[src/rtl/ssd_scan_decoder.sv]
// ssd_scan_decoder
//
// Passive monitor for the 8-digit multiplexed seven-segment bus of the game
// timer. It waits for each digit's anode to dwell long enough to be trusted,
// samples the cathodes once, and decodes the segment pattern back to BCD.
// Once all eight digits have been captured, it reports a frame. It also
// converts the current time (digits 3..0) and the best time (digits 7..4)
// to binary tenths of a second.
//
// Ports:
//   clk           system clock (100 MHz)
//   rst           asynchronous reset, active low
//   An            anodes, active-low one-cold; An[7-i] low selects digit i
//   SSD_CATHODES  {Ca,Cb,Cc,Cd,Ce,Cf,Cg,Dp}, active low
//   clear         synchronous clear of all captured state
//   digits        BCD nibbles, digits[4i+3:4i] = digit i
//   dp_mask       decimal point lit on digit i at its last sample
//   digit_valid   sticky, digit i captured since reset/clear
//   frame_done    one-cycle pulse after all 8 digits captured in a frame
//   cur_tenths    binary value of digits 3..0, updated with frame_done
//   best_tenths   binary value of digits 7..4, updated with frame_done
//   seg_err       one-cycle pulse, sampled pattern is not a decimal digit
//   err_digit     digit index of the most recent seg_err
//   anode_err     high every cycle the registered anodes are illegal
//
// SETTLE_CYCLES: the number of consecutive cycles a legal anode pattern must
// be stable before the cathodes are sampled. The legal range is 2..65535.

module ssd_scan_decoder #(
  parameter int SETTLE_CYCLES = 16
) (
  input  logic        clk,
  input  logic        rst,
  input  logic [7:0]  An,
  input  logic [7:0]  SSD_CATHODES,
  input  logic        clear,
  output logic [31:0] digits,
  output logic [7:0]  dp_mask,
  output logic [7:0]  digit_valid,
  output logic        frame_done,
  output logic [13:0] cur_tenths,
  output logic [13:0] best_tenths,
  output logic        seg_err,
  output logic [2:0]  err_digit,
  output logic        anode_err
);

  localparam logic [15:0] SAMPLE_AT = 16'(SETTLE_CYCLES - 1);

  logic [7:0]  An_r;
  logic [7:0]  C_r;
  logic [15:0] settle_cnt;
  logic [7:0]  seen;

  logic        an_legal;
  logic        an_blank;
  logic [2:0]  an_idx;
  logic        an_changed;
  logic        sample_now;
  logic [3:0]  dec_val;
  logic        dec_ok;

  // Input stage. An_r resets to all-high, which means no digit is selected.
  // This keeps anode_err quiet during reset. It also guarantees that the first
  // latched legal pattern looks like a change, so the full settle count is
  // needed after reset even if the display kept driving the same digit.
  always_ff @(posedge clk or negedge rst) begin
    if (!rst) begin
      An_r <= 8'hFF;
      C_r  <= 8'h00;
    end else begin
      An_r <= An;
      C_r  <= SSD_CATHODES;
    end
  end

  // Classify the registered anodes. Exactly one low bit selects a digit, and
  // all high is a blanking gap. Every other pattern is a bus fault.
  always_comb begin
    an_legal = 1'b0;
    an_idx   = 3'd0;
    for (int i = 0; i < 8; i++) begin
      if (An_r == ~(8'd1 << i)) begin
        an_legal = 1'b1;
        an_idx   = 3'(7 - i);
      end
    end
  end

  assign an_blank   = (An_r == 8'hFF);
  assign anode_err  = !an_legal && !an_blank;
  assign an_changed = (An != An_r);

  // The dwell counter restarts whenever the latched anodes are about to take
  // a new value, whenever they are not a legal selection, and on clear.
  // It saturates instead of wrapping. This way a very long dwell can never
  // pass SAMPLE_AT a second time.
  always_ff @(posedge clk or negedge rst) begin
    if (!rst) begin
      settle_cnt <= 16'd0;
    end else if (clear || an_changed || !an_legal) begin
      settle_cnt <= 16'd0;
    end else if (settle_cnt != 16'hFFFF) begin
      settle_cnt <= settle_cnt + 16'd1;
    end
  end

  assign sample_now = an_legal && (settle_cnt == SAMPLE_AT) && !clear;

  // Segment decode of {Ca..Cg}. Each bit is 0 when its segment is lit.
  always_comb begin
    dec_ok  = 1'b1;
    dec_val = 4'd0;
    case (C_r[7:1])
      7'b0000001: dec_val = 4'd0;
      7'b1001111: dec_val = 4'd1;
      7'b0010010: dec_val = 4'd2;
      7'b0000110: dec_val = 4'd3;
      7'b1001100: dec_val = 4'd4;
      7'b0100100: dec_val = 4'd5;
      7'b0100000: dec_val = 4'd6;
      7'b0001111: dec_val = 4'd7;
      7'b0000000: dec_val = 4'd8;
      7'b0000100: dec_val = 4'd9;
      default:    dec_ok  = 1'b0;
    endcase
  end

  function automatic logic [13:0] bcd_to_bin(input logic [15:0] bcd);
    return 14'(bcd[15:12]) * 14'd1000 + 14'(bcd[11:8]) * 14'd100
         + 14'(bcd[7:4]) * 14'd10 + 14'(bcd[3:0]);
  endfunction

  // Capture state. Clear wins over any sample or frame completion in the same
  // cycle. A frame completes one cycle after the seen mask fills. The binary
  // times are then computed from the nibbles of that completed frame.
  always_ff @(posedge clk or negedge rst) begin
    if (!rst) begin
      digits      <= 32'd0;
      dp_mask     <= 8'd0;
      digit_valid <= 8'd0;
      seen        <= 8'd0;
      frame_done  <= 1'b0;
      cur_tenths  <= 14'd0;
      best_tenths <= 14'd0;
      seg_err     <= 1'b0;
      err_digit   <= 3'd0;
    end else begin
      frame_done <= 1'b0;
      seg_err    <= 1'b0;
      if (clear) begin
        digits      <= 32'd0;
        dp_mask     <= 8'd0;
        digit_valid <= 8'd0;
        seen        <= 8'd0;
        cur_tenths  <= 14'd0;
        best_tenths <= 14'd0;
      end else begin
        if (seen == 8'hFF) begin
          frame_done  <= 1'b1;
          seen        <= 8'd0;
          cur_tenths  <= bcd_to_bin(digits[15:0]);
          best_tenths <= bcd_to_bin(digits[31:16]);
        end
        if (sample_now) begin
          if (dec_ok) begin
            digits[{an_idx, 2'b00} +: 4] <= dec_val;
            dp_mask[an_idx]              <= ~C_r[0];
            digit_valid[an_idx]          <= 1'b1;
            seen[an_idx]                 <= 1'b1;
          end else begin
            seg_err   <= 1'b1;
            err_digit <= an_idx;
          end
        end
      end
    end
  end

endmodule

[config.mk]
export PLATFORM = ihp-sg13g2
export DESIGN_NAME = ssd_scan_decoder
export DESIGN_NICKNAME = d
export VERILOG_FILES = /design/src/rtl/ssd_scan_decoder.sv
export SDC_FILE = /design/constraint.sdc
export NUM_CORES = 1
export LEC_CHECK = 0
export ABC_AREA = 1
export BUFFER_PORTS_ARGS = -buffer_cell sg13g2_buf_2
export CORE_ASPECT_RATIO = 1.1
export CORE_UTILIZATION = 40
export CTS_CLUSTER_SIZE = 5
export DETAILED_ROUTE_END_ITERATION = 16
export SYNTH_ARGS = -nofsm -noshare
export SYNTH_HDL_FRONTEND = slang
export SYNTH_SLANG_ARGS = --single-unit
[constraint.sdc]
create_clock -name clk -period 2.7 [get_ports clk]
set_input_delay 0.135 -clock clk [delete_from_list [all_inputs] [get_ports clk]]
set_output_delay 0.135 -clock clk [all_outputs]
set_load 0.1 [all_outputs]
# ---- Word-level counts from Yosys, hierarchy flattened
# Cells that the tools add are included.
dict set report word_totals {
  ff_bits 121
  inputBits 19
  out_inout_bits 82
  wordCells 121
}
dict set report classes {
  addsub 8
  n_mul 6
  n_lt_le_gt_ge 2
  n_eq_ne 22
  shifts 2
  muxes 47
  n_bitwise 5
  n_reduce_logical 17
}
# operator n
set op_table {}
lappend op_table {{32-bit 2-to-1 mux} 3}
lappend op_table {{8-bit 2-to-1 mux} 11}
lappend op_table {{8-bit equality test (second input constant)} 9}
lappend op_table {{14-bit 2-to-1 mux} 4}
lappend op_table {{4-bit case mux with 9 select lines} 1}
lappend op_table {{32-bit bitwise mux} 1}
lappend op_table {{16-bit 2-to-1 mux} 2}
lappend op_table {{4-bit by 7-bit variable shift with 32-bit output (first input constant)} 1}
lappend op_table {{4-bit by 7-bit indexed part select with 32-bit output} 1}
lappend op_table {{14-bit by 11-bit adder with 14-bit output} 2}
lappend op_table {{14-bit by 4-bit adder with 14-bit output} 2}
lappend op_table {{14-bit by 8-bit adder with 14-bit output} 2}
lappend op_table {{3-bit 2-to-1 mux} 8}
lappend op_table {{4-bit by 7-bit multiplier with 11-bit output (second input constant)} 2}
lappend op_table {{4-bit by 5-bit multiplier with 9-bit output (second input constant)} 2}
lappend op_table {{16-bit by 1-bit adder with 16-bit output (second input constant)} 1}
lappend op_table {{16-bit by 4-bit equality test with 1-bit output (second input constant)} 1}
lappend op_table {{16-bit inequality test (second input constant)} 1}
lappend op_table {{8-bit OR} 2}
lappend op_table {{1-bit 2-to-1 mux} 15}
lappend op_table {{7-bit by 3-bit equality test with 1-bit output (second input constant)} 2}
lappend op_table {{7-bit by 6-bit equality test with 1-bit output (second input constant)} 2}
lappend op_table {{7-bit equality test (second input constant)} 2}
lappend op_table {{4-bit by 3-bit multiplier with 7-bit output (second input constant)} 2}
lappend op_table {{other kinds (19)} 30}

# ---- Logic depth before layout (Yosys ltp)
# Gate-level depths: netlist of run 1.
dict set report logic_depth {
  depth_word 17
  ltp_mapped 28
  depth_no_buf 27
}

# ---- Worst setup path before layout of run 1
# Ideal clock, no wire load.
dict set report synth_timing {
  path_type {register to register}
  startpoint {register digits[28]}
  endpoint {register best_tenths[13]}
  t_arrival_ps 2128
  required_time_ps 2581
  setup_slack_ps 452
  path_stages_with_launch 25
  synth_period_minus_slack_ps 2248
  cell_sequence {dfrbpq_1 > buf_16 > xnor2_1 > nand2_1 > nand2_2 > nand2_2 > nand3_1 > nand3_1 > o21ai_1 > nand2_2 > nand2_2 > nand2_2 > nand2_2 > nand2_2 > nand2_2 > nand2_2 > nand2_2 > nand2_2 > nand2_2 > nand3_1 > nand2_2 > nand2_2 > nand2_2 > nand3_1 > nand2_1}
}
dict set report synth_between {
  elab_chain_len 6
}
# element line_no
set synth_lines {}
lappend synth_lines {{start, declared} 37} ;# output logic [31:0] digits,
lappend synth_lines {{start signal, assigned by index} 167} ;# digits[{an_idx, 2'b00} +: 4] <= dec_val;
lappend synth_lines {{4-bit by 7-bit multiplier with 11-bit output} 130} ;# return 14'(bcd[15:12]) * 14'd1000 + 14'(bcd[11:8]) * 14'd100
lappend synth_lines {{14-bit by 11-bit adder with 14-bit output} 130}
lappend synth_lines {{14-bit by 8-bit adder with 14-bit output} 131} ;# + 14'(bcd[7:4]) * 14'd10 + 14'(bcd[3:0]);
lappend synth_lines {{14-bit by 4-bit adder with 14-bit output} 131}
lappend synth_lines {{14-bit 2-to-1 mux} 159} ;# if (seen == 8'hFF) begin
lappend synth_lines {{14-bit 2-to-1 mux} 151} ;# if (clear) begin
lappend synth_lines {{end signal, assigned} 163} ;# best_tenths <= bcd_to_bin(digits[31:16]);
lappend synth_lines {{end, declared} 42} ;# output logic [13:0] best_tenths,
# Every way passes these cells. The select of a mux whose other input is x is not followed.
# A chain may end at the register's enable or synchronous reset.

# ---- Worst setup path in the final report of run 1
dict set report layout_timing {
  startpoint {register An_r[3]}
  endpoint {register digits[3]}
}
dict set report layout_between {
  elab_chain_len 15
  word_cells_on_any_way 35
  cone_classes {add/sub (1); eq/ne (8); shift (2); mux (20); reduce/logical (4)}
}
# element line_no
set layout_lines {}
lappend layout_lines {{start, declared} 50} ;# logic [7:0] An_r;
lappend layout_lines {{start signal, assigned} 72} ;# An_r <= An;
lappend layout_lines {{8-bit equality test} 83} ;# if (An_r == ~(8'd1 << i)) begin
lappend layout_lines {{3-bit 2-to-1 mux (8 in series)} 83}
lappend layout_lines {{5-bit negation with 7-bit output} 167}
lappend layout_lines {{4-bit by 7-bit indexed part select with 32-bit output or 4-bit by 7-bit variable shift with 32-bit output (tied branches)} 167}
lappend layout_lines {{32-bit bitwise mux} 167}
lappend layout_lines {{32-bit 2-to-1 mux} 166} ;# if (dec_ok) begin
lappend layout_lines {{32-bit 2-to-1 mux} 165} ;# if (sample_now) begin
lappend layout_lines {{32-bit 2-to-1 mux} 151}
# Parallel ways exist; a longest one is shown, timed or not. The select of a mux whose other input is x is not followed.

==> results of run 1 <==
-- metrics by stage --
step                      util, %  setup WS, ps  power (mW)  hold WS (ps)
after floorplan                 -         452.2       2.492         167.2
after global placement      42.66         567.7       2.543         226.9
after detailed placement    42.66         487.4       2.544         226.1
after CTS                   47.99         460.9       5.033         64.49
after global routing        47.99         185.5       5.136         74.04
final                       47.99         444.2       5.004         56.45
-- power by group through the flow --
| stage | Clock (mW) | Combinational (mW) | Sequential (mW) |
|---|---|---|---|
| 2_1_floorplan | 0 | 0.0362 | 2.46 |
| 3_3_place_gp | 0 | 0.0861 | 2.46 |
| 3_5_place_dp | 0 | 0.0867 | 2.46 |
| 4_1_cts | 2.49 | 0.102 | 2.44 |
| 5_1_grt | 2.58 | 0.113 | 2.44 |
| 6_report | 2.46 | 0.101 | 2.44 |
-- timing repair --
item	4_1_cts	5_1_grt
resized for setup	0	0
hold buffers	17	0
hold endpoints to repair	20	0
-- kinds of logic (layout without fill, tap and decap cells) --
| family | Yosys count | after routing | share of synthesized area (%) |
|---|---|---|---|
| AOI/OAI and AO/OA | 181 | 181 | 12.49 |
| xor gates and xnor gates | 61 | 61 | 6.376 |
| buffers and inverters | 200 | 374 | 10.28 |
| DFF | 121 | 121 | 42.68 |
| and+or+nand+nor | 461 | 461 | 28.17 |
-- per-layer routing --
layer   track usage, %  vias up  wire length [um]
Metal5               0        -                 0
Metal4          0.1502        0               656
Metal3           12.47       93             12450
Metal2           18.03     2955             14250
Metal1               -     3699                 -
-- final cells by class --
cell class / instances / share of cell area [%]
sequential: 121 / 36.17
inverter: 167 / 5.802
clock buffer: 49 / 9.178
clock inverter: 7 / 0.2325
multi-input combinational: 703 / 39.86
timing repair buffer: 151 / 8.758
-- flip-flops by register name, summed over array words and instances (netlist names), 3 cells and up --
name         count
seen             8
cur_tenths      14
C_r              8
settle_cnt      16
digits          32
An_r             8
digit_valid      8
dp_mask          8
err_digit        3
best_tenths     14
-- path summary, 6_finish.rpt --
path                                  from         endpoint  slack, ps  cells past startpoint
setup / recovery                   An_r[3]        digits[3]        440                     21
hold / removal                         rst  best_tenths[12]         60                      1
setup reg to reg                   An_r[3]        digits[3]        440                     21
hold reg to reg             best_tenths[7]   best_tenths[7]        280                      2
max in group asynchronous              rst          seen[0]       1940                      4
min in group clk           SSD_CATHODES[5]           C_r[5]        230                      2
-- layout by cell type (no fill, tap or decap), types with 14 or more instances in the layout --
cell type / count
nand3_1: 51
a21oi_1: 54
nand2_2: 49
o21ai_1: 102
nor2_1: 68
nand2b_1: 22
xor2_1: 14
dlygate4sd3_1: 17
buf_16: 16
inv_1: 161
dfrbpq_1: 121
xnor2_1: 47
buf_1: 32
buf_2: 102
nor3_1: 18
buf_8: 33
nand2_1: 202
==> flow_summary.toml, run 1 <==
[run_status]
status = "complete, but fails checks"
failed_checks = "fanout limit"

[clock_tree]
clock_latency_ps = 370
clockRootBuffer = "buf_8"
cts_setup_buffers = 0
htree_num_levels = 5
cts_tree = "built"
cts_num_sinks = 121
clk_path_buf_depth = 3
cts_made_buffers = 49
clkTransAtPathRegs_ps = 30

[grt]
grt_max_degree = 17
grtUsageTotal_pct = 7.540
grt_pass1_vias = 6822
grt_pass1_wl_um = 43290
globalRouteOverflowTotal = 0
antenna_found_initial = 0

[worst_setup_path]
critPathLaunchType = "flip-flop"
worst_setup_path_end_kind = "flip-flop"
setup.worst_path.class = "reg2reg"
critPathArrivalTime_ps = 2500
path_delay_family = "simple AND/OR/NAND/NOR gates"
cp_slowest_cell = "buf_1"
slowest_delay_ps = 240
cp_max_fo = 8
crit_chain = "nor2_1 -> inv_1 -> nor2_1 -> inv_1 -> nor2_2 -> nand2_2 -> nor3_1 -> nor2_1 -> inv_1 -> nor2_1 -> nand2_2 -> inv_2 -> nand2_2 -> nand4_1 -> nor2b_2 -> buf_1 -> nand2_2 -> nand2_1 -> inv_2 -> nand2_1 -> o21ai_1"
required_ps = 2940
crit_buf_inv = 6

[synthesis]
post-synth-top-count-cell = "nand2_1"
netlist_area_sq_mm = 0.01389
synthTopCellsByCount = "nand2_1, inv_1, dfrbpq_1"
yosys_warnings = 1
synth_area_leaders = "dfrbpq_1, nand2_1, o21ai_1"
yosysSeqAreaShare_pct = 42.68
syn_nets = 1043
yosysTopAreaCell = "dfrbpq_1"
yosysTopAreaCellShare_pct = 42.68
syn-mean-instance-area_sq_um = 13.56
synth_cells = 1024
ys_ff_latch = 121
synth_cell_types = 34
ys.flop_type = "dfrbpq_1"

[timing]
fmaxAchievable_mhz = 443.3
slew_headroom_pct = 77.07
drv_fanout = 1
worst_pin_slew_ps = 575.0
slew_violations = 0
rsz0062_at_grt = "no"
setup_viol = 0
final.min_clock_period_ps = 2256
fin_skew_ps = 7.549
final-hold-violation-count = 0
tns_ps = 0
timing.final.crit_share_pct = 83.55

[routing]
viasPerCell = 5.632
postRouteAntennaNets = 0
drc = 0
routed_wl_um = 27350
vias = 6747
avgRoutedWirePerCell_um = 22.83
drtPass1Iterations = 4
drt_iter0_drc = 245

[floorplanning]
dieArea_sq_mm = 0.04900
dieWidth_um = 212.7
core_area_sq_mm = 0.03415
n_tap_cell = 0
start_util_pct = 40.67
io_pins = 101
dieHeight_um = 230.4
rows = 51

[cells_and_area]
finalNonFillerCells = 1198
multi_input_area_sq_mm = 0.006532
drive_gt1_share_pct = 19.78
area_delta_synth_final_pct = 18.00
stdcell_area_sq_mm = 0.01639
seqCellArea_sq_mm = 0.005928
nNetsFinal = 1212
antenna_cells = 0
nFillCells = 2067

[power]
power_frac_clock_pct = 49.2
p_switching_uw = 774.8
p_per_area_mw_per_mm2 = 305.3
seq_power_share_pct = 48.7
p_int_mw = 4.228
p_leak_nw = 1198
combPwrFrac_pct = 2.0
switching_share_pct = 15.49
ir_drop_v = 0.007225

[place]
dpl.hpwl_um = 21410
dpl_cell_area_sq_mm = 0.01457
dp_cells = 1125
gp_congestion = 0.4877
port_buffers = 100

[flow_run]
cap_violations = 0

[min_path]
hp-class = "in2async"
Power figures use the tool's default switching activity.
==> run 2: changes to the inputs <==
--- a/config.mk
+++ b/config.mk
@@ -5,7 +5,7 @@
 export SDC_FILE = /design/constraint.sdc
 export NUM_CORES = 1
 export LEC_CHECK = 0
-export ABC_AREA = 1
+export ABC_AREA = 0
 export BUFFER_PORTS_ARGS = -buffer_cell sg13g2_buf_2
 export CORE_ASPECT_RATIO = 1.1
 export CORE_UTILIZATION = 40
==> constraint.sdc (replaced) <==
create_clock -name clk -period 2.16 [get_ports clk]
set_input_delay 0.108 -clock clk [delete_from_list [all_inputs] [get_ports clk]]
set_output_delay 0.108 -clock clk [all_outputs]
set_load 0.1 [all_outputs]
==> run 2 against run 1 <==
Against the previous run: the run still ends with fanout limit unresolved; global-route usage rose by 0.14 points; combinational power rose by 51%; fmax grew 11%; via count is 4.5% higher; largest cell class unchanged.
==> flow_summary.toml, run 2 <==
[run_status]
status = "complete, but fails checks"
failed_checks = "fanout limit"

[synthesis]
syn_nets = 973
ys_ff_latch = 121
synth_cell_types = 33
synth_cells = 954
synth_area_leaders = "dfrbpq_1, xnor2_1, o21ai_1"
syn-mean-instance-area_sq_um = 14.68
yosysSeqAreaShare_pct = 42.34
yosys_warnings = 1
netlist_area_sq_mm = 0.01400
yosysTopAreaCellShare_pct = 42.34
post-synth-top-count-cell = "dfrbpq_1"
ys.flop_type = "dfrbpq_1"
synthTopCellsByCount = "dfrbpq_1, nand2_1, nor2_1"
yosysTopAreaCell = "dfrbpq_1"

[routing]
drt_iter0_drc = 313
avgRoutedWirePerCell_um = 23.92
postRouteAntennaNets = 0
drc = 0
viasPerCell = 5.926
drtPass1Iterations = 4
vias = 7052
routed_wl_um = 28460

[place]
port_buffers = 100
dpl_worst_slack_ps = 14.15
gp_congestion = 0.5089
dpl.hpwl_um = 21650

[min_path]
hp-class = "in2reg"

[grt]
globalRouteOverflowTotal = 0
grt_pass1_wl_um = 44910
grt_max_degree = 17
grt_pass1_vias = 7071
grtUsageTotal_pct = 7.676
antenna_found_initial = 0

[cells_and_area]
nNetsFinal = 1202
antenna_cells = 0
final_cell_mix = "buf_1, buf_2, dfrbpq_1"
nFillCells = 2008
final_common_cell = "buf_1"
final_core_util_pct = 50.18
largest_reg_flops = 32
reg_top3 = "digits (32), settle_cnt (16)"
top_register = "digits"
area_delta_synth_final_pct = 23.04
drive_gt1_share_pct = 16.72

[worst_setup_path]
r2r_slack_ps = 130
crit_path_end = "cur_tenths[13]"
r2r_end = "cur_tenths[13]"
required_ps = 2410
critPathLaunchType = "flip-flop"
reg2reg_from = "digits[5]"
reg2regPathDepth = 14
startpoint = "digits[5]"
cp_max_fo = 6
setup.worst_path.class = "reg2reg"
worst_setup_path_end_kind = "flip-flop"
critPathArrivalTime_ps = 2280

[clock_tree]
cts_made_buffers = 49
clkTransAtPathRegs_ps = 30
clockRootBuffer = "buf_8"
clock_latency_ps = 370
cts_tree = "built"
cts_num_sinks = 121
htree_num_levels = 5
clk_path_buf_depth = 3

[timing]
tns_ps = 0
fin_skew_ps = 8.185
timing.final.crit_share_pct = 94.17
slew_violations = 0
fmaxAchievable_mhz = 491.6
setup_viol = 0
final.min_clock_period_ps = 2034
rsz0062_at_grt = "yes"
worst_pin_slew_ps = 357.5
finalWorstSetupSlack_ps = 125.8
hold_ws_ps = 207.0
slew_headroom_pct = 85.74
drv_fanout = 1
final-hold-violation-count = 0

[power]
ir_drop_v = 0.006651
p_per_area_mw_per_mm2 = 365.4
p_leak_nw = 1174

[floorplanning]
dieHeight_um = 231.2
dieWidth_um = 213.4
dieArea_sq_mm = 0.04934
io_pins = 101
core_area_sq_mm = 0.03433
rows = 51
n_tap_cell = 0
start_util_pct = 40.79

[flow_run]
cap_violations = 0
-- run 2: cell types whose count changed in the layout (fill, tap and decap cells not counted), moves of 25 or more --
| cell | before | now |
|---|---|---|
| nand3b_1 | 1 | 42 |
| xnor2_1 | 47 | 79 |
| nand2_1 | 202 | 92 |
| inv_1 | 161 | 50 |
| buf_1 | 32 | 120 |
| or2_1 | 0 | 25 |
| nand3_1 | 51 | 18 |
| a21oi_1 | 54 | 79 |
| nand2_2 | 49 | 2 |
-- run 2: layer usage --
layer   up-vias  track usage (%)  wire length (um)
Metal1     3748                -                 -
Metal2     3194            19.33             15560
Metal3      110            12.01             12190
Metal5        -                0                 0
Metal4        0          0.02625               714
-- run 2: kinds of logic after synthesis --
kind of cell / count (synthesis) / synth area share (%)
simple gates: 395 / 25.13
flops: 121 / 42.34
mux: 6 / 0.7775
buf+inv: 122 / 6.661
xor+xnor: 109 / 11.30
compound gates: 201 / 13.80
-- run 2: worst max-delay path, cell delays in order (launching register included) --
cell      delay, ps
dfrbpq_2        200
xor2_1          120
xnor2_1         130
xnor2_1         160
xnor2_1         170
a21oi_2         160
a221oi_1        210
a21oi_1         100
o21ai_1          70
a221oi_1         90
buf_2           120
o21ai_1          90
buf_2           110
and3_1          130
nor4_2           40
-- run 2: layout make-up --
class / count / area [sq um] / area share, %
sequential: 121 / 5955 / 34.57
clock inverter: 7 / 38.10 / 0.2212
timing repair buffer: 257 / 2281 / 13.24
inverter: 43 / 234.1 / 1.359
clock buffer: 51 / 1519 / 8.815
multi-input combinational: 711 / 7201 / 41.80
-- run 2: worst min path at each step --
stage                          startpoint     end  slack (ps)  depth (start not counted)
after global routing      SSD_CATHODES[0]  C_r[0]         180                          2
after global placement    SSD_CATHODES[4]  C_r[4]         200                          1
after detailed placement  SSD_CATHODES[1]  C_r[1]         200                          1
final                     SSD_CATHODES[1]  C_r[1]         210                          2
after CTS                 SSD_CATHODES[5]  C_r[5]         180                          2
after floorplan           SSD_CATHODES[0]  C_r[0]         140                          0
-- run 2: timing repair --
action                                  4_1_cts  5_1_grt
hold buffers                                 18        0
pin swaps                                     1       22
endpoints found under the setup margin        4       34
gates resized for setup                       0       16
setup buffers                                 0       26
gates cloned                                  0        0
hold endpoints to repair                     20        0
-- run 2: report_power, final --
group          total (mW)  internal (mW)  switching (mW)
Clock                3.09           2.21           0.874
Combinational       0.153         0.0685          0.0843
Sequential           3.06           3.04          0.0147
Total                6.30           5.32           0.973
-- run 2: per-stage QoR --
step / std cells / cell area [sq um] / total power [mW]
final: 1190 / 17230 / 6.295
after global routing: 1190 / 17230 / 6.478
after CTS: 1164 / 16950 / 6.332
after detailed placement: 1088 / 15100 / 3.210
after global placement: 1088 / 15100 / 3.209
after floorplan: 954 / 14040 / 3.146
==> run 3: changes to the inputs <==
--- a/config.mk
+++ b/config.mk
@@ -8,9 +8,10 @@
 export ABC_AREA = 0
 export BUFFER_PORTS_ARGS = -buffer_cell sg13g2_buf_2
 export CORE_ASPECT_RATIO = 1.1
-export CORE_UTILIZATION = 40
+export CORE_UTILIZATION = 59
 export CTS_CLUSTER_SIZE = 5
 export DETAILED_ROUTE_END_ITERATION = 16
+export PLACE_DENSITY = 0.82
 export SYNTH_ARGS = -nofsm -noshare
 export SYNTH_HDL_FRONTEND = slang
 export SYNTH_SLANG_ARGS = --single-unit
==> run 3 against run 2 <==
Against the previous run: the flow still finishes with violations (fanout limit); clock skew shrank 1.0 ps; total power grew 0.19%; sequential power is essentially flat; cell area shrank 0.47%; combinational power is essentially flat; fmax shrank 2.7%; global-route usage grew 2.7 points; worst setup slack lost 57 ps; non-clock buffer count shrank 10; critical path depth shrank 1; critical path type unchanged; critical endpoint unchanged; largest cell class unchanged; highest routed layer is now Metal5.
==> flow_summary.toml, run 3 (synthesis results as in run 2) <==
[floorplanning]
dieHeight_um = 196.6
core_area_sq_mm = 0.02324
n_tap_cell = 0
io_pins = 101
rows = 42
start_util_pct = 60.24
dieWidth_um = 181.9
dieArea_sq_mm = 0.03575

[power]
p_per_area_mw_per_mm2 = 367.9
ir_drop_v = 0.008397
p_leak_nw = 503.7

[cells_and_area]
multi_input_area_sq_mm = 0.007200
nNetsFinal = 1192
area_delta_synth_final_pct = 22.46
top_register = "digits"
largest_reg_flops = 32
stdcell_area_sq_mm = 0.01715
seqCellArea_sq_mm = 0.005953
final_common_cell = "buf_1"
nFillCells = 1049
antenna_cells = 0
reg_top3 = "digits (32), settle_cnt (16)"
final_cell_mix = "buf_1, buf_2, dfrbpq_1"
drive_gt1_share_pct = 16.16

[worst_setup_path]
critPathLaunchType = "flip-flop"
required_ps = 2390
cp_max_fo = 6
worst_setup_path_end_kind = "flip-flop"
setup.worst_path.class = "reg2reg"
critPathArrivalTime_ps = 2320
cp_slowest_cell = "a221oi_1"
slowest_delay_ps = 220
crit_chain = "xor2_1 -> xnor2_1 -> xnor2_1 -> xnor2_1 -> o21ai_1 -> buf_2 -> nor3_2 -> nor4_2 -> o21ai_1 -> a221oi_1 -> o21ai_1 -> and3_1 -> nor4_2"

[timing]
final.min_clock_period_ps = 2091
slew_headroom_pct = 85.48
final-hold-violation-count = 0
setup_viol = 0
finalWorstSetupSlack_ps = 69.13
worst_pin_slew_ps = 364.0
fmaxAchievable_mhz = 478.3
rsz0062_at_grt = "yes"
fin_skew_ps = 7.170
timing.final.crit_share_pct = 96.80
hold_ws_ps = 49.87
drv_fanout = 1
slew_violations = 0

[grt]
globalRouteOverflowTotal = 0
grt_pass1_wl_um = 43500
grtUsageTotal_pct = 10.37
grt_max_degree = 17
antenna_found_initial = 0
grt_pass1_vias = 6962

[run_status]
status = "complete, but fails checks"
failed_checks = "fanout limit"

[place]
gp_congestion = 0.5225
dpl_worst_slack_ps = -40.53
dpl_cell_area_sq_mm = 0.01505
dpl.hpwl_um = 20230
port_buffers = 100

[clock_tree]
cts_tree = "built"
cts_made_buffers = 49
clk_path_buf_depth = 3
clkTransAtPathRegs_ps = 20
clockRootBuffer = "buf_8"
htree_num_levels = 5
cts_num_sinks = 121
clock_latency_ps = 370

[routing]
dr_wl_metal3_um = 11590
drt_iter0_drc = 409
drtPass1Iterations = 5
metal4_length_um = 1021
vias = 7139
postRouteAntennaNets = 0
routed_wl_um = 27840
avgRoutedWirePerCell_um = 23.55
top_layer = "Metal5"
drc = 0
wl_metal2_um = 15210
viasPerCell = 6.040

[flow_run]
cap_violations = 0

[min_path]
hp-class = "in2reg"
==> run 3: cell types whose count changed in the layout (fill, tap and decap cells not counted), sizes merged <==
cell	delta
dlygate4sd3	-1
buf	-7
==> run 3: worst paths after layout <==
kind,start,end,slack (ps),cells after the start
setup reg to reg,digits[7],cur_tenths[13],70,13
setup / recovery,digits[7],cur_tenths[13],70,13
hold / removal,clear,dp_mask[0],50,3
max in group asynchronous,rst,digits[22],1110,5
min in group asynchronous,rst,settle_cnt[0],360,2
hold reg to reg,seen[1],seen[1],280,2
==> run 3: layout make-up <==
class / count / area share [%]
multi-input combinational: 711 / 41.99
sequential: 121 / 34.72
clock buffer: 53 / 8.942
clock inverter: 7 / 0.2222
inverter: 43 / 1.365
timing repair buffer: 247 / 12.76
==> run 3: worst max-delay path: cells and delay by family (launching register included) <==
kind	cells	cell delay (ps)
xor+xnor	4	600
compound gates	4	620
buf+inv	1	120
flops	1	200
simple gates	4	420
==> run 3: where the power goes <==
part / internal [mW] / switching (mW)
clock: 2.22 / 0.877
sequential: 3.04 / 0.0154
combinational: 0.0670 / 0.0852
==> run 3: what timing repair did <==
item / 4_1_cts / 5_1_grt
pin swaps: 1 / 14
setup buffers: 0 / 24
endpoints found under the setup margin: 9 / 43
hold buffers: 17 / 0
endpoints found under the hold margin: 17 / 0
resized for setup: 1 / 9
==> run 3: per-stage QoR <==
stage | power [mW] | instances | utilization, % | setup TNS [ps]
after floorplan | 3.146 | 954 | - | -319.0
after detailed placement | 3.207 | 1081 | 64.75 | -136.3
after global routing | 6.462 | 1182 | 73.77 | -293.3
final | 6.307 | 1182 | 73.77 | 0
after CTS | 6.311 | 1158 | 72.75 | 0
after global placement | 3.204 | 1081 | 64.75 | 0
==> run 3: routing by layer <==
layer	GRT usage, %	vias up
Metal3	15.43	176
Metal4	0.3395	2
Metal5	0	-
Metal2	27.06	3236
Metal1	-	3725
